This run uses the IHP SG13G2 PDK with a modified .lib file. The gates' delay, capacitance and power values were changed, so the results differ from those of the original IHP SG13G2. The other PDK files (.lef, .gds, wire RC) are unchanged.

===== src/rtl/ddr5_flt_pkg.sv =====
// Shared types and default constants for the DDR5 fault monitor.
package ddr5_flt_pkg;

  typedef enum logic [1:0] {
    ST_IDLE    = 2'd0,
    ST_ARMED   = 2'd1,
    ST_REQ     = 2'd2,
    ST_LATCHED = 2'd3
  } fltState_t;

  localparam int DEF_MC_SIZE        = 4;
  localparam int DEF_FILT_CYCLES    = 4;
  localparam int DEF_TIMEOUT_CYCLES = 2000;

endpackage


===== src/rtl/ddr5_flt_monitor_if.sv =====
// Fault/handshake/log bundle between the DDR5 fault monitor (master) and its environment (slave).
interface ddr5_flt_monitor_if #(
  parameter int MC_SIZE = ddr5_flt_pkg::DEF_MC_SIZE
);
  localparam int IDX_W = (MC_SIZE > 1) ? $clog2(MC_SIZE) : 1;

  logic               iCpuPwrGd;
  logic               iSlpS5Id;
  logic [MC_SIZE-1:0] iDIMM_MEM_FLT;
  logic [MC_SIZE-1:0] iPWRGD_DRAMPWRGD_OK;
  logic               iFltAck;
  logic               oFltPwrDwnReq;
  logic               oFltValid;
  logic [MC_SIZE-1:0] oFltMask;
  logic [IDX_W-1:0]   oFirstFltIdx;
  logic               oAckTimeout;

  modport master (
    input  iCpuPwrGd, iSlpS5Id, iDIMM_MEM_FLT, iPWRGD_DRAMPWRGD_OK, iFltAck,
    output oFltPwrDwnReq, oFltValid, oFltMask, oFirstFltIdx, oAckTimeout
  );

  modport slave (
    output iCpuPwrGd, iSlpS5Id, iDIMM_MEM_FLT, iPWRGD_DRAMPWRGD_OK, iFltAck,
    input  oFltPwrDwnReq, oFltValid, oFltMask, oFirstFltIdx, oAckTimeout
  );

endinterface


===== src/rtl/ddr5_flt_filter.sv =====
// Per-channel consecutive-sample fault filter with saturating counter and qualify pulse.
module ddr5_flt_filter
  import ddr5_flt_pkg::*;
#(
  parameter int FILT_CYCLES = DEF_FILT_CYCLES
) (
  input  logic iClk,
  input  logic iRst_n,
  input  logic iClr,
  input  logic iFlt,
  output logic oQual
);
  localparam int CNT_W = $clog2(FILT_CYCLES + 1);
  localparam logic [CNT_W-1:0] CNT_MAX = CNT_W'(FILT_CYCLES);

  logic [CNT_W-1:0] cntReg;

  always_ff @(posedge iClk or negedge iRst_n) begin
    if (!iRst_n) begin
      cntReg <= '0;
    end else if (iClr || !iFlt) begin
      cntReg <= '0;
    end else if (cntReg != CNT_MAX) begin
      cntReg <= cntReg + CNT_W'(1);
    end
  end

  // Pulse is high during the cycle whose closing edge brings the count to FILT_CYCLES,
  // so the top can register the qualification on that very edge.
  assign oQual = !iClr && iFlt && (cntReg == CNT_MAX - CNT_W'(1));

endmodule


===== src/rtl/ddr5_flt_monitor.sv =====
// DDR5 fault qualifier: arms on CPU/DRAM power good, filters per-MC faults, requests
// power-down with ack handshake and keeps a sticky fault log. Optional ack timeout: DDR5_FLT_ACK_TIMEOUT_EN.
module ddr5_flt_monitor
  import ddr5_flt_pkg::*;
#(
  parameter int MC_SIZE        = DEF_MC_SIZE,
  parameter int FILT_CYCLES    = DEF_FILT_CYCLES,
  parameter int TIMEOUT_CYCLES = DEF_TIMEOUT_CYCLES
) (
  input logic iClk,
  input logic iRst_n,
  ddr5_flt_monitor_if.master bus
);
  localparam int IDX_W = (MC_SIZE > 1) ? $clog2(MC_SIZE) : 1;

  fltState_t          stateReg;
  logic               reqReg;
  logic               validReg;
  logic [MC_SIZE-1:0] maskReg;
  logic [IDX_W-1:0]   idxReg;
  logic               toReg;

  logic [MC_SIZE-1:0] qual;
  logic [IDX_W-1:0]   firstIdx;
  logic               armOk;
  logic               timeoutHit;

  generate
    for (genvar gi = 0; gi < MC_SIZE; gi++) begin : gFilt
      ddr5_flt_filter #(
        .FILT_CYCLES(FILT_CYCLES)
      ) uFilt (
        .iClk  (iClk),
        .iRst_n(iRst_n),
        .iClr  (stateReg == ST_IDLE),
        .iFlt  (bus.iDIMM_MEM_FLT[gi]),
        .oQual (qual[gi])
      );
    end
  endgenerate

  // Scan downward so the lowest set index is the one left standing.
  always_comb begin
    firstIdx = '0;
    for (int i = MC_SIZE - 1; i >= 0; i--) begin
      if (qual[i]) firstIdx = IDX_W'(i);
    end
  end

  assign armOk = bus.iCpuPwrGd && (&bus.iPWRGD_DRAMPWRGD_OK) && !bus.iSlpS5Id;

`ifdef DDR5_FLT_ACK_TIMEOUT_EN
  localparam int TO_W = $clog2(TIMEOUT_CYCLES + 1);
  logic [TO_W-1:0] toCntReg;

  always_ff @(posedge iClk or negedge iRst_n) begin
    if (!iRst_n) begin
      toCntReg <= '0;
    end else if (stateReg != ST_REQ) begin
      toCntReg <= '0;
    end else begin
      toCntReg <= toCntReg + TO_W'(1);
    end
  end

  assign timeoutHit = (toCntReg == TO_W'(TIMEOUT_CYCLES - 1));
`else
  assign timeoutHit = 1'b0;
`endif

  always_ff @(posedge iClk or negedge iRst_n) begin
    if (!iRst_n) begin
      stateReg <= ST_IDLE;
      reqReg   <= 1'b0;
      validReg <= 1'b0;
      maskReg  <= '0;
      idxReg   <= '0;
      toReg    <= 1'b0;
    end else begin
      case (stateReg)
        ST_IDLE: begin
          if (armOk) stateReg <= ST_ARMED;
        end
        ST_ARMED: begin
          // A normal S5/power-good drop is not a fault and beats a same-edge qualification.
          if (!bus.iCpuPwrGd || bus.iSlpS5Id) begin
            stateReg <= ST_IDLE;
          end else if (|qual) begin
            stateReg <= ST_REQ;
            reqReg   <= 1'b1;
            validReg <= 1'b1;
            maskReg  <= qual;
            idxReg   <= firstIdx;
          end
        end
        ST_REQ: begin
          maskReg <= maskReg | qual;
          if (bus.iFltAck) begin
            stateReg <= ST_LATCHED;
            reqReg   <= 1'b0;
          end else if (timeoutHit) begin
            stateReg <= ST_LATCHED;
            reqReg   <= 1'b0;
            toReg    <= 1'b1;
          end
        end
        ST_LATCHED: begin
          if (bus.iSlpS5Id) begin
            stateReg <= ST_IDLE;
            validReg <= 1'b0;
            maskReg  <= '0;
            idxReg   <= '0;
            toReg    <= 1'b0;
          end else begin
            maskReg <= maskReg | qual;
          end
        end
        default: stateReg <= ST_IDLE;
      endcase
    end
  end

  assign bus.oFltPwrDwnReq = reqReg;
  assign bus.oFltValid     = validReg;
  assign bus.oFltMask      = maskReg;
  assign bus.oFirstFltIdx  = idxReg;
  assign bus.oAckTimeout   = toReg;

endmodule


===== src/flat_wrapper.sv =====
// flat-port wrapper written by rule: the top's interface ports become plain ports
module ddr5_flt_monitor_flat import ddr5_flt_pkg::*;
#(
  parameter int MC_SIZE        = DEF_MC_SIZE,
  parameter int FILT_CYCLES    = DEF_FILT_CYCLES,
  parameter int TIMEOUT_CYCLES = DEF_TIMEOUT_CYCLES
)
  (iClk, iRst_n, bus_iCpuPwrGd, bus_iSlpS5Id, bus_iDIMM_MEM_FLT, bus_iPWRGD_DRAMPWRGD_OK, bus_iFltAck, bus_oFltPwrDwnReq, bus_oFltValid, bus_oFltMask, bus_oFirstFltIdx, bus_oAckTimeout);
  ddr5_flt_monitor_if #(.MC_SIZE(MC_SIZE)) bus_i ();
  input logic iClk;
  input logic iRst_n;
  input wire logic [$bits(bus_i.iCpuPwrGd)-1:0] bus_iCpuPwrGd;
  input wire logic [$bits(bus_i.iSlpS5Id)-1:0] bus_iSlpS5Id;
  input wire logic [$bits(bus_i.iDIMM_MEM_FLT)-1:0] bus_iDIMM_MEM_FLT;
  input wire logic [$bits(bus_i.iPWRGD_DRAMPWRGD_OK)-1:0] bus_iPWRGD_DRAMPWRGD_OK;
  input wire logic [$bits(bus_i.iFltAck)-1:0] bus_iFltAck;
  output wire logic [$bits(bus_i.oFltPwrDwnReq)-1:0] bus_oFltPwrDwnReq;
  output wire logic [$bits(bus_i.oFltValid)-1:0] bus_oFltValid;
  output wire logic [$bits(bus_i.oFltMask)-1:0] bus_oFltMask;
  output wire logic [$bits(bus_i.oFirstFltIdx)-1:0] bus_oFirstFltIdx;
  output wire logic [$bits(bus_i.oAckTimeout)-1:0] bus_oAckTimeout;
  assign bus_i.iCpuPwrGd = bus_iCpuPwrGd;
  assign bus_i.iSlpS5Id = bus_iSlpS5Id;
  assign bus_i.iDIMM_MEM_FLT = bus_iDIMM_MEM_FLT;
  assign bus_i.iPWRGD_DRAMPWRGD_OK = bus_iPWRGD_DRAMPWRGD_OK;
  assign bus_i.iFltAck = bus_iFltAck;
  assign bus_oFltPwrDwnReq = bus_i.oFltPwrDwnReq;
  assign bus_oFltValid = bus_i.oFltValid;
  assign bus_oFltMask = bus_i.oFltMask;
  assign bus_oFirstFltIdx = bus_i.oFirstFltIdx;
  assign bus_oAckTimeout = bus_i.oAckTimeout;
  ddr5_flt_monitor #(.MC_SIZE(MC_SIZE), .FILT_CYCLES(FILT_CYCLES), .TIMEOUT_CYCLES(TIMEOUT_CYCLES)) u_core (.iClk(iClk), .iRst_n(iRst_n), .bus(bus_i));
endmodule

===== config.mk =====
export PLATFORM = ihp-sg13g2
export DESIGN_NAME = ddr5_flt_monitor_flat
export DESIGN_NICKNAME = d
export VERILOG_FILES = /design/src/rtl/ddr5_flt_pkg.sv /design/src/rtl/ddr5_flt_monitor_if.sv /design/src/rtl/ddr5_flt_filter.sv /design/src/rtl/ddr5_flt_monitor.sv /design/src/flat_wrapper.sv
export SDC_FILE = /design/constraint.sdc
export NUM_CORES = 1
export LEC_CHECK = 0
export BUFFER_PORTS_ARGS = -buffer_cell sg13g2_buf_4
export CORE_UTILIZATION = 50
export CTS_BUF_LIST = sg13g2_buf_4 sg13g2_buf_8 sg13g2_buf_16
export DETAILED_ROUTE_END_ITERATION = 8
export HOLD_SLACK_MARGIN = 0.02
export LIB_FILES = /design/modified/sg13g2_stdcell_typ_1p20V_25C.lib
export PLACE_DENSITY = 0.77
export SLEW_MARGIN = 20
export SYNTH_ARGS = -nofsm -noshare
export SYNTH_HDL_FRONTEND = slang
export SYNTH_SLANG_ARGS = --single-unit

===== constraint.sdc =====
create_clock -name iClk -period 1.85 [get_ports iClk]
set_clock_uncertainty 0.05 [all_clocks]
set_input_delay 0.185 -clock iClk [delete_from_list [all_inputs] [get_ports iClk]]
set_output_delay 0.185 -clock iClk [all_outputs]
set_load 0.005 [all_outputs]

===== ihp-sg13g2_excerpts/config.mk =====
# Excerpt of ihp-sg13g2/config.mk
# The design's config.mk overrides what is set with ?=.
export DONT_USE_CELLS += \
sg13g2_lgcp_1 \
sg13g2_sighold \
sg13g2_slgcp_1 \
sg13g2_dfrbp_2
export IO_PLACER_V ?= Metal2
export IO_PLACER_H ?= Metal3
export CORE_MARGIN ?= 17.5
export PLACE_DENSITY ?= 0.65
export MIN_ROUTING_LAYER    ?= Metal2
export MAX_ROUTING_LAYER    ?= Metal5

===== ihp-sg13g2_excerpts/tech.lef =====
# Excerpt of ihp-sg13g2/lef/sg13g2_tech.lef
LAYER Metal1
  TYPE ROUTING ;
  DIRECTION HORIZONTAL ;
  PITCH 0.42 ;
  WIDTH 0.16 ;
END Metal1
LAYER Metal2
  TYPE ROUTING ;
  DIRECTION VERTICAL ;
  PITCH 0.48 ;
  WIDTH 0.20 ;
END Metal2
LAYER Metal3
  TYPE ROUTING ;
  DIRECTION HORIZONTAL ;
  PITCH 0.42 ;
  WIDTH 0.20 ;
END Metal3
LAYER Metal4
  TYPE ROUTING ;
  DIRECTION VERTICAL ;
  PITCH 0.48 ;
  WIDTH 0.20 ;
END Metal4
LAYER Metal5
  TYPE ROUTING ;
  DIRECTION HORIZONTAL ;
  PITCH 0.42 ;
  WIDTH 0.20 ;
END Metal5
# Excerpt of ihp-sg13g2/lef/sg13g2_stdcell.lef
SITE CoreSite
  CLASS CORE ;
  SIZE 0.48 BY 3.78 ;
END CoreSite

===== ihp-sg13g2_excerpts/setRC.tcl =====
# Excerpt of ihp-sg13g2/setRC.tcl
# kohm/um and pF/um, for estimates until the routed wires are extracted.
set_layer_rc -layer Metal2 -resistance 2.53519E-03 -capacitance 1.69121E-04
set_layer_rc -layer Metal3 -resistance 1.54329E-03 -capacitance 1.82832E-04
set_layer_rc -layer Metal4 -resistance 6.31424E-04 -capacitance 1.66454E-04
set_layer_rc -layer Metal5 -resistance 6.84051E-04 -capacitance 8.57431E-05
set_wire_rc -signal -resistance 2.07259E-03 -capacitance 1.73072E-04
set_wire_rc -clock -resistance 2.48603E-03 -capacitance 1.44812E-04

===== ihp-sg13g2_excerpts/modified/cells.lib =====
/* modified .lib: these are not the original PDK's values */
/* Excerpt of the modified library that the flow read. Cells: for some kinds of gate, the type with
   the most instances after synthesis of run 1. Some cells of the worst setup path after layout of
   run 1 are included. Some of that path's arcs have their delay table, with only the index points
   near the path's slews and loads. Where several tables fit an arc's edges, the slowest sets its
   delay; tables that set no delay on this path are left out. The other tables are samples, cut to
   their first index points. Everything else is left out. */
/* /design/modified/sg13g2_stdcell_typ_1p20V_25C.lib (modified) */
library (sg13g2_stdcell_typ_1p20V_25C) {
  delay_model : table_lookup;
  capacitive_load_unit (1,pf);
  leakage_power_unit : "1pW";
  time_unit : "1ns";
  voltage_unit : "1V";
  nom_voltage : 1.2;
  power_lut_template (POWER_7x7ds1) {
    variable_1 : input_transition_time;
    variable_2 : total_output_net_capacitance;
  }
  lu_table_template (TIMING_DELAY_7x7ds1) {
    variable_1 : input_net_transition;
    variable_2 : total_output_net_capacitance;
  }
  power_lut_template (passive_POWER_7x1ds1) {
    variable_1 : input_transition_time;
  }
  cell (sg13g2_a21oi_1) {
    area : 9.072;
    cell_leakage_power : 269.021;
    pin (Y) {
      direction : "output";
      function : "!((A1*A2)+B1)";
      max_capacitance : 0.3;
      timing () {
        related_pin : "A1";
        timing_sense : negative_unate;
        timing_type : combinational;
        cell_rise (TIMING_DELAY_7x7ds1) {
          index_1 ("0.0186, 0.0966, 0.174");
          index_2 ("0.001, 0.0234");
          values ( \
            "0.0253315, 0.0964996", \
            "0.0392298, 0.114027", \
            "0.0468378, 0.128764" \
          );
        }
      }
      internal_power () {
        related_pin : "B1";
        rise_power (POWER_7x7ds1) {
          index_1 ("0.0186, 0.0966, 0.174");
          index_2 ("0.001, 0.0234");
          values ( \
            "0.00273393, 0.0032794", \
            "0.00266146, 0.00297601", \
            "0.0028492, 0.00288269" \
          );
        }
      }
    }
    pin (A1) {
      direction : "input";
      capacitance : 0.00406879;
      rise_capacitance : 0.00403099;
      fall_capacitance : 0.00410659;
    }
    pin (A2) {
      direction : "input";
      capacitance : 0.00411681;
      rise_capacitance : 0.00417936;
      fall_capacitance : 0.00405427;
    }
    pin (B1) {
      direction : "input";
      capacitance : 0.00388569;
      rise_capacitance : 0.00398088;
      fall_capacitance : 0.00379052;
    }
  }
  cell (sg13g2_and2_1) {
    area : 9.072;
    cell_leakage_power : 313.751;
    pin (X) {
      direction : "output";
      function : "(A*B)";
      max_capacitance : 0.3;
      timing () {
        related_pin : "A";
        timing_sense : positive_unate;
        timing_type : combinational;
        cell_rise (TIMING_DELAY_7x7ds1) {
          index_1 ("0.0186, 0.0966");
          index_2 ("0.001, 0.0234, 0.039");
          values ( \
            "0.0576788, 0.117521, 0.155543", \
            "0.0856839, 0.146373, 0.184329" \
          );
        }
      }
    }
    pin (A) {
      direction : "input";
      capacitance : 0.00340703;
      rise_capacitance : 0.00340946;
      fall_capacitance : 0.00340459;
    }
    pin (B) {
      direction : "input";
      capacitance : 0.0033984;
      rise_capacitance : 0.00346993;
      fall_capacitance : 0.00332687;
    }
  }
  cell (sg13g2_buf_1) {
    area : 7.2576;
    pin (X) {
      direction : "output";
      function : "A";
      max_capacitance : 0.3;
      timing () {
        related_pin : "A";
        timing_sense : positive_unate;
        timing_type : combinational;
        cell_rise (TIMING_DELAY_7x7ds1) {
          index_1 ("0.0186, 0.0966, 0.174");
          index_2 ("0.001, 0.0234, 0.039, 0.0648, 0.108");
          values ( \
            "0.0467188, 0.108396, 0.149358, 0.21697, 0.329911", \
            "0.0779958, 0.140274, 0.181302, 0.248809, 0.361923", \
            "0.0975607, 0.160532, 0.201482, 0.269102, 0.382065" \
          );
        }
      }
    }
    pin (A) {
      direction : "input";
      capacitance : 0.00325928;
      rise_capacitance : 0.00330153;
      fall_capacitance : 0.00321703;
    }
  }
  cell (sg13g2_buf_2) {
    area : 9.072;
    cell_leakage_power : 290.472;
    pin (X) {
      direction : "output";
      function : "A";
      max_capacitance : 0.6;
    }
    pin (A) {
      direction : "input";
      capacitance : 0.00377173;
      rise_capacitance : 0.00383472;
      fall_capacitance : 0.00370875;
    }
  }
  cell (sg13g2_dfrbpq_1) {
    area : 48.9888;
    cell_leakage_power : 597.304;
    pin (Q) {
      direction : "output";
      function : "IQ";
      max_capacitance : 0.3;
      timing () {
        related_pin : "CLK";
        timing_sense : non_unate;
        timing_type : rising_edge;
        cell_rise (TIMING_DELAY_7x7ds1) {
          index_1 ("0.0186, 0.0966, 0.174");
          index_2 ("0.001, 0.0234, 0.039");
          values ( \
            "0.112545, 0.15952, 0.190708", \
            "0.139596, 0.186985, 0.218256", \
            "0.158077, 0.20538, 0.236643" \
          );
        }
      }
    }
    pin (CLK) {
      direction : "input";
      capacitance : 0.00387755;
      rise_capacitance : 0.00415709;
      fall_capacitance : 0.00355142;
      internal_power () {
        rise_power (passive_POWER_7x1ds1) {
          index_1 ("0.0186, 0.0966, 0.174");
          values ( \
            "0.0182272, 0.0175898, 0.0176334" \
          );
        }
      }
    }
    pin (D) {
      direction : "input";
      capacitance : 0.00198747;
      rise_capacitance : 0.00197334;
      fall_capacitance : 0.00200161;
    }
    pin (RESET_B) {
      direction : "input";
      capacitance : 0.00712132;
      rise_capacitance : 0.00713523;
      fall_capacitance : 0.00710973;
    }
    ff (IQ,IQN) {
      clear : "RESET_B'";
      clocked_on : "CLK";
      next_state : "D";
    }
  }
  cell (sg13g2_inv_1) {
    area : 5.4432;
    cell_leakage_power : 150.578;
    pin (Y) {
      direction : "output";
      function : "!(A)";
      max_capacitance : 0.3;
      timing () {
        related_pin : "A";
        timing_sense : negative_unate;
        timing_type : combinational;
        cell_rise (TIMING_DELAY_7x7ds1) {
          index_1 ("0.0186, 0.0966, 0.174");
          index_2 ("0.001, 0.0234, 0.039");
          values ( \
            "0.0146009, 0.0602768, 0.0909773", \
            "0.0282817, 0.0904391, 0.122363", \
            "0.0351161, 0.114331, 0.149978" \
          );
        }
      }
    }
    pin (A) {
      direction : "input";
      capacitance : 0.00275275;
      rise_capacitance : 0.00280243;
      fall_capacitance : 0.00270308;
    }
  }
  cell (sg13g2_mux2_1) {
    area : 18.144;
    cell_leakage_power : 573.97;
    pin (X) {
      direction : "output";
      function : "(!S*A0)+(S*A1)";
      max_capacitance : 0.3;
      timing () {
        related_pin : "S";
        timing_sense : negative_unate;
        timing_type : combinational;
        when : "(A0 * !A1)";
        cell_fall (TIMING_DELAY_7x7ds1) {
          index_1 ("0.0966, 0.174");
          index_2 ("0.001, 0.0234");
          values ( \
            "0.0980354, 0.135658", \
            "0.110162, 0.147717" \
          );
        }
      }
    }
    pin (A0) {
      direction : "input";
      capacitance : 0.00275274;
      rise_capacitance : 0.00279478;
      fall_capacitance : 0.0027107;
    }
    pin (A1) {
      direction : "input";
      capacitance : 0.00285576;
      rise_capacitance : 0.00289763;
      fall_capacitance : 0.0028139;
    }
    pin (S) {
      direction : "input";
      capacitance : 0.00499981;
      rise_capacitance : 0.00504562;
      fall_capacitance : 0.00495399;
    }
  }
  cell (sg13g2_nand2_1) {
    area : 7.2576;
    cell_leakage_power : 167.366;
    pin (Y) {
      direction : "output";
      function : "!(A*B)";
      max_capacitance : 0.3;
    }
    pin (A) {
      direction : "input";
      capacitance : 0.00389601;
      rise_capacitance : 0.00395231;
      fall_capacitance : 0.0038397;
    }
    pin (B) {
      direction : "input";
      capacitance : 0.00402046;
      rise_capacitance : 0.00417964;
      fall_capacitance : 0.00386127;
    }
  }
  cell (sg13g2_nand3_1) {
    area : 9.072;
    pin (Y) {
      direction : "output";
      function : "!(A*B*C)";
      max_capacitance : 0.3;
      timing () {
        related_pin : "B";
        timing_sense : negative_unate;
        timing_type : combinational;
        cell_fall (TIMING_DELAY_7x7ds1) {
          index_1 ("0.0966, 0.174");
          index_2 ("0.001, 0.0234");
          values ( \
            "0.0531316, 0.149454", \
            "0.0646127, 0.170589" \
          );
        }
      }
    }
    pin (A) {
      direction : "input";
      capacitance : 0.00388769;
      rise_capacitance : 0.00393625;
      fall_capacitance : 0.00383913;
    }
    pin (B) {
      direction : "input";
      capacitance : 0.00406281;
      rise_capacitance : 0.00420513;
      fall_capacitance : 0.00392049;
    }
    pin (C) {
      direction : "input";
      capacitance : 0.00402188;
      rise_capacitance : 0.00418534;
      fall_capacitance : 0.00385842;
    }
  }
  cell (sg13g2_nor2_1) {
    area : 7.2576;
    cell_leakage_power : 150.092;
    pin (Y) {
      direction : "output";
      function : "!(A+B)";
      max_capacitance : 0.3;
      timing () {
        related_pin : "A";
        timing_sense : negative_unate;
        timing_type : combinational;
        cell_rise (TIMING_DELAY_7x7ds1) {
          index_1 ("0.0186, 0.0966, 0.174");
          index_2 ("0.001, 0.0234, 0.039");
          values ( \
            "0.0239103, 0.0985627, 0.149737", \
            "0.037398, 0.116303, 0.167649", \
            "0.0447268, 0.131782, 0.183783" \
          );
        }
      }
    }
    pin (A) {
      direction : "input";
      capacitance : 0.00349678;
      rise_capacitance : 0.00346401;
      fall_capacitance : 0.00352956;
    }
    pin (B) {
      direction : "input";
      capacitance : 0.00335692;
      rise_capacitance : 0.00344169;
      fall_capacitance : 0.00327214;
    }
  }
  cell (sg13g2_o21ai_1) {
    area : 9.072;
    cell_leakage_power : 312.801;
    pin (Y) {
      direction : "output";
      function : "!((A1+A2)*B1)";
      max_capacitance : 0.3;
      timing () {
        related_pin : "A2";
        timing_sense : negative_unate;
        timing_type : combinational;
        cell_rise (TIMING_DELAY_7x7ds1) {
          index_1 ("0.0186, 0.0966, 0.174, 0.3294");
          index_2 ("0.001, 0.0234");
          values ( \
            "0.0380145, 0.140637", \
            "0.0571333, 0.163795", \
            "0.0705523, 0.186417", \
            "0.0899119, 0.22847" \
          );
        }
      }
    }
    pin (A1) {
      direction : "input";
      capacitance : 0.00458531;
      rise_capacitance : 0.00471128;
      fall_capacitance : 0.00445933;
    }
    pin (A2) {
      direction : "input";
      capacitance : 0.00454322;
      rise_capacitance : 0.00479745;
      fall_capacitance : 0.00428898;
    }
    pin (B1) {
      direction : "input";
      capacitance : 0.0043651;
      rise_capacitance : 0.00448748;
      fall_capacitance : 0.00424271;
    }
  }
  cell (sg13g2_or2_1) {
    area : 9.072;
    cell_leakage_power : 157.406;
    pin (X) {
      direction : "output";
      function : "(A+B)";
      max_capacitance : 0.3;
      timing () {
        related_pin : "A";
        timing_sense : positive_unate;
        timing_type : combinational;
        cell_rise (TIMING_DELAY_7x7ds1) {
          index_1 ("0.0186, 0.0966");
          index_2 ("0.001, 0.0234");
          values ( \
            "0.0360747, 0.0782982", \
            "0.0598595, 0.102418" \
          );
        }
      }
    }
    pin (A) {
      direction : "input";
      capacitance : 0.00360437;
      rise_capacitance : 0.00359058;
      fall_capacitance : 0.00361816;
    }
    pin (B) {
      direction : "input";
      capacitance : 0.0033538;
      rise_capacitance : 0.00342948;
      fall_capacitance : 0.00327809;
    }
  }
  cell (sg13g2_tielo) {
    area : 7.2576;
    cell_leakage_power : 98.3416;
    pin (L_LO) {
      direction : "output";
      function : "0";
    }
  }
  cell (sg13g2_xnor2_1) {
    area : 14.5152;
    cell_leakage_power : 418.749;
    pin (Y) {
      direction : "output";
      function : "!(A^B)";
      max_capacitance : 0.3;
      timing () {
        related_pin : "A";
        timing_sense : non_unate;
        timing_type : combinational;
        cell_rise (TIMING_DELAY_7x7ds1) {
          index_1 ("0.0186, 0.0966, 0.174");
          index_2 ("0.001, 0.0234, 0.039");
          values ( \
            "0.0402531, 0.137947, 0.204497", \
            "0.060634, 0.161751, 0.22857", \
            "0.0732949, 0.182312, 0.249708" \
          );
        }
      }
      internal_power () {
        related_pin : "B";
        rise_power (POWER_7x7ds1) {
          index_1 ("0.0186, 0.0966");
          index_2 ("0.001, 0.0234");
          values ( \
            "0.0126479, 0.0125953", \
            "0.0121118, 0.0123624" \
          );
        }
      }
    }
    pin (A) {
      direction : "input";
      capacitance : 0.00590288;
      rise_capacitance : 0.00593773;
      fall_capacitance : 0.00586803;
    }
    pin (B) {
      direction : "input";
      capacitance : 0.00534273;
      rise_capacitance : 0.00536509;
      fall_capacitance : 0.00532036;
    }
  }
}

(results with the modified .lib)
; Word level (Yosys, flattened, before mapping)
; Cells that the tools add are included.
[op_classes]
addsub = 4
n_eq_ne = 17
muxes = 31
n_bitwise = 1
reduce_logical = 36
[op_table]
columns = op, count
row1 = $mux 3, 8
row2 = $mux 2, 11
row3 = $reduce_and 4->1, 4
row4 = $add 3x1->3 const B, 4
row5 = $eq 3x2->1 const B, 4
row6 = $mux 4, 3
row7 = $ne 3x3->1 const B, 4
row8 = $pmux 4 s3, 1
row9 = $reduce_bool 2->1, 6
row10 = $logic_and 1x1->1, 10
row11 = $pmux 2 s4, 1
row12 = $logic_not 1->1, 7
row13 = $ne 2x2->1 const B, 3
row14 = $logic_or 1x1->1, 5
row15 = $eq 2x2->1 const B, 2
row16 = $mux 1, 4
row17 = $ne 2x1->1 const B, 2
row18 = $or 4x4->4, 1
row19 = $pmux 1 s2, 2
row20 = $pmux 2 s2, 1
row21 = $reduce_or 4->1, 1
row22 = $ne 3x1->1 const B, 1
row23 = $reduce_and 3->1, 1
row24 = $reduce_bool 3->1, 1
row25 = other kinds (2), 2
[word_totals]
register_bits = 22
inputBits = 13
output_inout_bits = 9
wordCells = 98

; Longest topological paths before layout
; Gate-level depths: netlist of run 1.
[depth]
ltp_word = 11
mapped_depth = 6
mapped_depth_nobuf = 5

; Cells and area by module
; Synthesis of run 1 repeated with hierarchy kept, for this count alone.
[unflattened]
hier_cells = 107
area_unflattened_um2 = 1928.7
[modules_own_cells]
columns = module, n_inst, cells_per_inst, area_each_um2, seq_area_each_um2
row1 = ddr5_flt_filter, 4, 12, 243.1, 147.0
row2 = ddr5_flt_monitor, 1, 59, 956.2, 489.9

; Worst setup path before layout of run 1
; Ideal clock, no wire load.
[synth_timing]
path_type = flip-flop to flip-flop
start = reg u_core.stateReg[1]
end = reg u_core.stateReg[0]
setup_ns = 0.088
arrival_time_ns = 0.639
t_required_ns = 1.712
path_slack_ns = 1.073
stages_incl_launch_ff = 6
path_buffers = 0
synth_period_minus_slack_ns = 0.777
path_cell_list = dfrbpq_1 o21ai_1 nor2_1 or4_1 o21ai_1 xnor2_1
[synth_via]
elab_chain_cells = 7
word_cells_on_any_way = 20
classes_between = 7 x eq/ne / 1 x mux / 12 x reduce/logical
[synth_rtl]
columns = item, line_no
row1 = start: declaration, ddr5_flt_monitor.sv:16  ; fltState_t stateReg;
row2 = start signal: assignment, ddr5_flt_monitor.sv:73  ; stateReg <= ST_IDLE;
row3 = start signal: assignment, ddr5_flt_monitor.sv:82  ; if (armOk) stateReg <= ST_ARMED;
row4 = start signal: assignment, ddr5_flt_monitor.sv:87  ; stateReg <= ST_IDLE;
row5 = $logic_not 2->1, "ddr5_flt_monitor.sv:35, ddr5_flt_monitor.sv:80"
row6 = $logic_not 1->1, ddr5_flt_filter.sv:30  ; assign oQual = !iClr && iFlt && (cntReg == CNT_MAX - CNT_W'(1));
row7 = $logic_and 1x1->1 (2 in a row), ddr5_flt_filter.sv:30
row8 = $reduce_or 4->1, ddr5_flt_monitor.sv:88  ; end else if (|qual) begin
row9 = $ne 3x1->1 (no source line), n/a
row10 = $reduce_and 4->1 (no source line), n/a
; Several ways; a longest one is shown, not always the timed one.
; A chain may end at the register's enable or synchronous reset.

; Final worst setup path of run 1
[layout_timing]
start = reg u_core.stateReg[0]
end = reg u_core.idxReg[0], in the netlist u_core.bus.oFirstFltIdx[0]
[layout_via]
elab_chain_cells = 11
word_cells_on_any_way = 25
classes_between = 5 x eq/ne / 7 x mux / 13 x reduce/logical
[layout_rtl]
columns = item, line_no
row1 = $logic_not 2->1, ddr5_flt_monitor.sv:35  ; .iClr (stateReg == ST_IDLE),
row2 = $logic_not 1->1, ddr5_flt_filter.sv:30
row3 = $logic_and 1x1->1 (2 in a row), ddr5_flt_filter.sv:30
row4 = $mux 2 (4 in a row), ddr5_flt_monitor.sv:46  ; if (qual[i]) firstIdx = IDX_W'(i);
row5 = $mux 2, ddr5_flt_monitor.sv:88
row6 = $mux 2, ddr5_flt_monitor.sv:86  ; if (!bus.iCpuPwrGd || bus.iSlpS5Id) begin
row7 = $pmux 2 s2, ddr5_flt_monitor.sv:80  ; case (stateReg)
row8 = end signal: assignment, ddr5_flt_monitor.sv:93  ; idxReg <= firstIdx;
row9 = end: declaration, ddr5_flt_monitor.sv:20  ; logic [IDX_W-1:0] idxReg;
; Several ways; a longest one is shown, not always the timed one. The select of a mux whose other input is x is not followed.

; The excerpt's cells in the synthesized netlist of run 1
[synth_cells_by_type]
columns = lib_cell, count, area_um2
row1 = dfrbpq_1, 22, 1077.8
row2 = nor2_1, 11, 79.8
row3 = a21oi_1, 10, 90.7
row4 = o21ai_1, 9, 81.6
row5 = xnor2_1, 6, 87.1
row6 = nand2_1, 6, 43.5
row7 = inv_1, 6, 32.7
row8 = nand3_1, 3, 27.2
row9 = or2_1, 3, 27.2
row10 = mux2_1, 2, 36.3
row11 = and2_1, 2, 18.1
row12 = buf_2, 1, 9.1
row13 = buf_1, 1, 7.3
row14 = tielo, 1, 7.3
row15 = types not in the excerpt (11), 27, 313.7
row16 = total, 110, 1939.4

; Worst setup path after layout of run 1, arc by arc
; With extracted wires. A load is pins plus wire; the timer also models wire resistance, so a delay can differ from the table's value at that load.
[layout_launch]
path_type = flip-flop to flip-flop
launch_clk_at_ns = 0.1911
[layout_path_arcs]
columns = lib_cell, arc, edges, input_wire_delay_ns, in_slew_ns, fanout, load_pF, cell_delay_ns, out_arrival_ns
row1 = dfrbpq_1, CLK->Q, rise->rise, 0.0000, 0.0499, 2, 0.0104, 0.1432, 0.3343
row2 = buf_1, A->X, rise->rise, 0.0000, 0.0371, 8, 0.0433, 0.1679, 0.5023
row3 = buf_1, A->X, rise->rise, 0.0006, 0.1705, 6, 0.0318, 0.1814, 0.6843
row4 = nand3_1, B->Y, rise->fall, 0.0002, 0.1276, 3, 0.0156, 0.1230, 0.8076
row5 = o21ai_1, A2->Y, fall->rise, 0.0002, 0.1040, 2, 0.0142, 0.1215, 0.9292
row6 = mux2_1, S->X, rise->fall, 0.0002, 0.1133, 1, 0.0033, 0.1044, 1.0338
[layout_path_end]
arrival_time_ns = 1.0338
t_required_ns = 1.9094
path_slack_ns = 0.8756

(results with the modified .lib)
==> reports/summary.txt, run 1 <==
sequential element share of the synthesized area = 0.5557
count leader, synth = dfrbpq_1
largest net degree at the start of global routing = 9
Hold Path Class = input port to flip-flop
Syn Nets = 123
Initial Util = 0.5179
DR vias/cell = 5.951
CP Class = flip-flop to flip-flop
CP Data Required Time = 1.91 ns
Die Ht = 97.29 um
Ys Warns = 1
Power Density = 847.1 mW/mm2
Place WS = 0.8954 ns
root buf cell = buf_4
reg-to-reg startpoint = u_core.stateReg[0]$_DFFE_PN0P_
# diodes = 0
global placement routability congestion = 0.4757
CTS clk-pin slew, worst paths = 0.05 ns
Synth top area share = 0.5557
synth cell count leaders = 22 x dfrbpq_1, 11 x nor2_1, 10 x a21oi_1
Finished Cell Area = 0.002348 mm2
clock tree buffer depth = 2
total power = 1.989 mW
final hold vios = 0
worst hold margin = 0.08094 ns
Num CTS Buffers = 5
Post-Synthesis Cells = 110
Worst slew margin = 0.8993
post-DR wirelength/cell = 22.69 um
crit path capture type = flip-flop
hold wc startpoint = bus_iDIMM_MEM_FLT[0]
maximum clock frequency = 1026 MHz
hold path cells = 3
vias = 845
Worst-Skew Late Latency = 0.19 ns
maxcap violations = 0
initial antenna violation count = 0
# hold bufs at CTS = 0
Detailed Route WL = 3222 um
DP HPWL = 2613 um
Period minus WS final = 0.9744 ns
IO Port Bufs = 20
RSZ-0062 raised after global routing = no
# Taps = 0
Synth Register Bits = 22
max-fanout violation count = 0
Pleak = 173.8 nW
Synth Flop Type = dfrbpq_1
first-pass GRT wire length = 5515 um
mean area per synthesized cell = 17.63 um2
CTS tree = done
clock sinks = 22
Post-Syn Area = 0.001940 mm2
vias in the first global route = 880
layout cell share with drive strength beyond 1 = 0.2042
CTS resizes = 0
period utilisation layout = 0.5267
Startpoint Class = flip-flop
die area = 0.009464 mm2
DIE WIDTH = 97.29 um
Peak VDD IR = 4.650 mV
Synth area leader = dfrbpq_1
CP Data Arrival Time = 1.03 ns
gr usage total = 0.05500
Non-Filler Instances = 142
number of antenna-violating nets in the routed design = 0
synthesis-to-finish area growth = 21.05%
Final #Nets = 155
drt initial violations = 45
run status = finished clean
setup bufs post-CTS = 0
capturing point of the worst reg2reg path = u_core.bus.oFirstFltIdx[0]$_DFFE_PN0P_
# DRC = 0
io pins = 22
Final Util = 0.6269
# rows = 16
setup TNS = 0 ns
Distinct cells, synth = 25
final setup margin = 0.8756 ns
Setup Viol. Count Final = 0
FF-to-FF setup slack = 0.88 ns
CP max FO = 8
Worst R2R Path Depth = 5
Core Region = 0.003745 mm2
cell count after placement = 135
H-Tree Depth = 2
pins over their slew limit = 0
sink of the worst hold path = u_core.gFilt[0].uFilt.cntReg[2]$_DFFE_PN0P_
placed cell area = 0.002264 mm2
overflow left after global routing = 0
Worst Tran Pin Value = 0.2526 ns
ranking of synthesized cells by area = dfrbpq_1 56%, a21oi_1 4.7%, xnor2_1 4.5%, o21ai_1 4.2%, nor2_1 4.1%
drt pass-1 iters = 4
[cells by family (layout without fill, tap and decap cells)]
| family | Yosys count | in the layout | synth area share |
|---|---|---|---|
| buf+inv | 8 | 40 | 0.02526 |
| compound gates | 25 | 25 | 0.1234 |
| simple gates | 44 | 44 | 0.2133 |
| xor+xnor | 8 | 8 | 0.05987 |
| mux | 2 | 2 | 0.01871 |
| other cells | 1 | 1 | 0.003742 |
| flops | 22 | 22 | 0.5557 |
[area by class of cell]
type	count	area [um2]
clock inverters	2	10.89
fillers	183	1397
multi-input cells	79	805.6
inverters	6	32.66
tie cells	1	7.258
clock buffers	5	72.58
repair buffers	27	341.1
flip-flops and latches	22	1078
[cells in the final DEF, fill, tap and decap left out, types with 6 or more instances in the layout]
cell	n
xnor2_1	6
o21ai_1	9
nand2_1	6
a21oi_1	10
nor2b_1	7
nor2_1	11
inv_1	8
buf_4	25
buf_1	7
dfrbpq_1	22
[flip-flops by register name, indices dropped and copies added, names as in the netlist]
name and flops:
u_core.bus.oFltMask 4, u_core.bus.oFirstFltIdx 2, u_core.bus.oFltPwrDwnReq 1, u_core.gFilt.uFilt.cntReg 12
u_core.bus.oFltValid 1, u_core.stateReg 2
[worst max path at each step]
stage | start | endpoint
floorplan | u_core.stateReg[1]$_DFFE_PN0P_ | u_core.stateReg[0]$_DFFE_PN0P_
global placement | u_core.stateReg[0]$_DFFE_PN0P_ | u_core.bus.oFirstFltIdx[1]$_DFFE_PN0P_
detailed placement | u_core.stateReg[0]$_DFFE_PN0P_ | u_core.bus.oFirstFltIdx[0]$_DFFE_PN0P_
CTS | u_core.stateReg[0]$_DFFE_PN0P_ | u_core.bus.oFirstFltIdx[0]$_DFFE_PN0P_
global route | u_core.stateReg[0]$_DFFE_PN0P_ | u_core.bus.oFirstFltIdx[0]$_DFFE_PN0P_
finish | u_core.stateReg[0]$_DFFE_PN0P_ | u_core.bus.oFirstFltIdx[0]$_DFFE_PN0P_
[worst max-delay path, stage by stage, from the launching register on]
cell      delay, ns
dfrbpq_1       0.14
buf_1          0.17
buf_1          0.18
nand3_1        0.12
o21ai_1        0.12
mux2_1         0.10
[per-layer routing]
layer	routed length, um	vias to the layer above	track usage	share of wire
Metal4	62	0	0	0.019
Metal1	-	461	-	-
Metal2	1707	373	0.1403	0.53
Metal3	1451	11	0.08668	0.45
Metal5	0	-	0	0
[report_power, final]
group | internal, mW | switching, mW | total [mW]
clock | 0.204 | 0.129 | 0.334
combinational | 0.193 | 0.135 | 0.328
sequential | 1.28 | 0.0494 | 1.33
No activity file was read; power rests on OpenSTA's default activity.
==> inputs of run 2 (changes only) <==
--- a/config.mk
+++ b/config.mk
@@ -6,12 +6,12 @@
 export NUM_CORES = 1
 export LEC_CHECK = 0
 export BUFFER_PORTS_ARGS = -buffer_cell sg13g2_buf_4
-export CORE_UTILIZATION = 50
+export CORE_UTILIZATION = 49
 export CTS_BUF_LIST = sg13g2_buf_4 sg13g2_buf_8 sg13g2_buf_16
 export DETAILED_ROUTE_END_ITERATION = 8
 export HOLD_SLACK_MARGIN = 0.02
 export LIB_FILES = /design/modified/sg13g2_stdcell_typ_1p20V_25C.lib
-export PLACE_DENSITY = 0.77
+export PLACE_DENSITY = 0.78
 export SLEW_MARGIN = 20
 export SYNTH_ARGS = -nofsm -noshare
 export SYNTH_HDL_FRONTEND = slang
==> constraint.sdc (replaced) <==
create_clock -name iClk -period 0.8 [get_ports iClk]
set_clock_uncertainty 0.05 [all_clocks]
set_input_delay 0.08 -clock iClk [delete_from_list [all_inputs] [get_ports iClk]]
set_output_delay 0.08 -clock iClk [all_outputs]
set_load 0.005 [all_outputs]
(results with the modified .lib)
==> run 2 against run 1 <==
Net effect: sequential cell count did not move; first-iteration DRC count rose by 44%; critical path depth did not move; critical path type unchanged; largest power group unchanged.
==> reports/summary.txt, run 2 (synthesized netlist as in run 1, its figures left out) <==
run status = finished clean
Finished Cell Area = 0.002508 mm2 (+6.8%)
# Taps = 0 (unchanged)
most frequent cells in the layout = 26 x buf_4, 18 x dfrbpq_1, 15 x buf_1
drt pass-1 iters = 4 (unchanged)
# rows = 16 (unchanged)
Initial Util = 0.5139 (-0.003984)
CP Data Arrival Time = 0.83 ns (-0.20 ns)
Detailed Route WL = 3551 um (+10%)
CP max FO = 6 (-2)
DP HPWL = 2834 um (+8.5%)
total power = 4.746 mW (+140%)
gr usage total = 0.05876 (+0.003754)
Hold Path Class = input port to flip-flop
Biggest register = u_core.gFilt.uFilt.cntReg
drt initial violations = 65 (+44%)
layout cell share with drive strength beyond 1 = 0.2420 (+0.03781)
Final #Nets = 170 (+9.7%)
io pins = 22 (unchanged)
post-DR wirelength/cell = 22.62 um (-0.32%)
Peak VDD IR = 17.21 mV (+270%)
commonest non-fill, non-tap cell in the layout = buf_4
maxcap violations = 0 (unchanged)
H-Tree Depth = 2 (unchanged)
first-pass GRT wire length = 5896 um (+6.9%)
final hold vios = 0 (unchanged)
Num CTS Buffers = 5 (unchanged)
# DRC = 0 (unchanged)
CP Class = flip-flop to flip-flop
Startpoint Class = flip-flop
DR vias/cell = 5.758 (-3.2%)
DIE WIDTH = 97.92 um (+0.65%)
overflow left after global routing = 0 (unchanged)
crit path capture type = flip-flop
CTS clk-pin slew, worst paths = 0.05 ns (about the same)
CP Data Required Time = 0.86 ns (-1.05 ns)
CTS tree = done
# diodes = 0 (unchanged)
die area = 0.009587 mm2 (+1.3%)
Worst-Skew Late Latency = 0.19 ns (about the same)
Die Ht = 97.92 um (+0.65%)
synthesis-to-finish area growth = 29.28%
max FFs per register = 12 (unchanged)
root buf cell = buf_4
placed cell area = 0.002344 mm2 (+3.5%)
Power Density = 1893 mW/mm2 (+120%)
vias = 904 (+7.0%)
initial antenna violation count = 0 (unchanged)
IO Port Bufs = 20 (unchanged)
maximum clock frequency = 1307 MHz (+27%)
Setup Viol. Count Final = 0 (unchanged)
Core Region = 0.003774 mm2 (+0.78%)
global placement routability congestion = 0.4820 (+1.3%)
pins over their slew limit = 0 (unchanged)
Worst Tran Pin Value = 0.1634 ns (-0.08925 ns)
max-fanout violation count = 0 (unchanged)
Worst slew margin = 0.9348 (+0.03559)
Pleak = 160.2 nW (-7.8%)
clock tree buffer depth = 2 (unchanged)
number of antenna-violating nets in the routed design = 0 (unchanged)
period utilisation layout = 0.9560 (+0.4293)
clock sinks = 22 (unchanged)
worst hold margin = 0.06239 ns (-0.01855 ns)
vias in the first global route = 965 (+9.7%)
largest net degree at the start of global routing = 9 (unchanged)
RSZ-0062 raised after global routing = yes
Period minus WS final = 0.7648 ns (-0.2096 ns)
run 2: repair_timing:
item,CTS,global route
endpoints found under the setup margin,0,9
resized for setup,0,6
hold endpoints to repair,7,0
hold buffers,3,0
setup buffers,0,2
run 2: metal layers:
metal,vias to the layer above,routed length [um],global-route usage
Metal1,485,-,-
Metal2,405,1937,0.1598
Metal3,14,1572,0.08511
Metal4,0,40,0
Metal5,-,0,0
run 2: final timing paths:
kind,start,end,cells past startpoint,slack [ns]
min reg2reg,u_core.gFilt[0].uFilt.cntReg[0]$_DFFE_PN0P_,u_core.gFilt[0].uFilt.cntReg[0]$_DFFE_PN0P_,1,0.14
max in group asynchronous,iRst_n,u_core.gFilt[0].uFilt.cntReg[2]$_DFFE_PN0P_,3,0.14
max reg2reg,u_core.gFilt[0].uFilt.cntReg[0]$_DFFE_PN0P_,u_core.stateReg[1]$_DFFE_PN0P_,5,0.04
max,u_core.gFilt[0].uFilt.cntReg[0]$_DFFE_PN0P_,u_core.stateReg[1]$_DFFE_PN0P_,5,0.04
min,bus_iSlpS5Id,u_core.bus.oFltMask[2]$_DFFE_PN0P_,4,0.06
min in group asynchronous,iRst_n,u_core.gFilt[2].uFilt.cntReg[0]$_DFFE_PN0P_,2,0.36
run 2: cell type report:
class | count | area [um2]
fill | 184 | 1266
sequential | 22 | 1085
multi-input combinational | 79 | 809.2
timing repair buffer | 42 | 489.9
clock buffer | 5 | 72.58
inverter | 6 | 32.66
clock inverter | 2 | 10.89
tie | 1 | 7.258
run 2: power by group:
part           internal, mW  switching [mW]
combinational         0.546           0.320
sequential             2.97           0.138
clock                 0.472           0.295
total                  3.99           0.753
run 2: worst max-delay path, stage by stage (launching register included):
cell	delay (ns)
dfrbpq_2	0.15
and2_1	0.10
and3_2	0.14
nor4_2	0.04
nor2_1	0.13
or2_1	0.08
run 2: through the flow:
step | setup TNS, ns | util | std cells | setup slack [ns]
6_report | 0 | 0.6644 | 157 | 0.03516
5_1_grt | -0.009430 | 0.6644 | 157 | -0.004714
4_1_cts | 0 | 0.6563 | 155 | 0.01151
3_5_place_dp | 0 | 0.6212 | 145 | 0.01532
3_3_place_gp | 0 | 0.6212 | 145 | 0.03479
2_1_floorplan | 0 | - | 110 | 0.02334
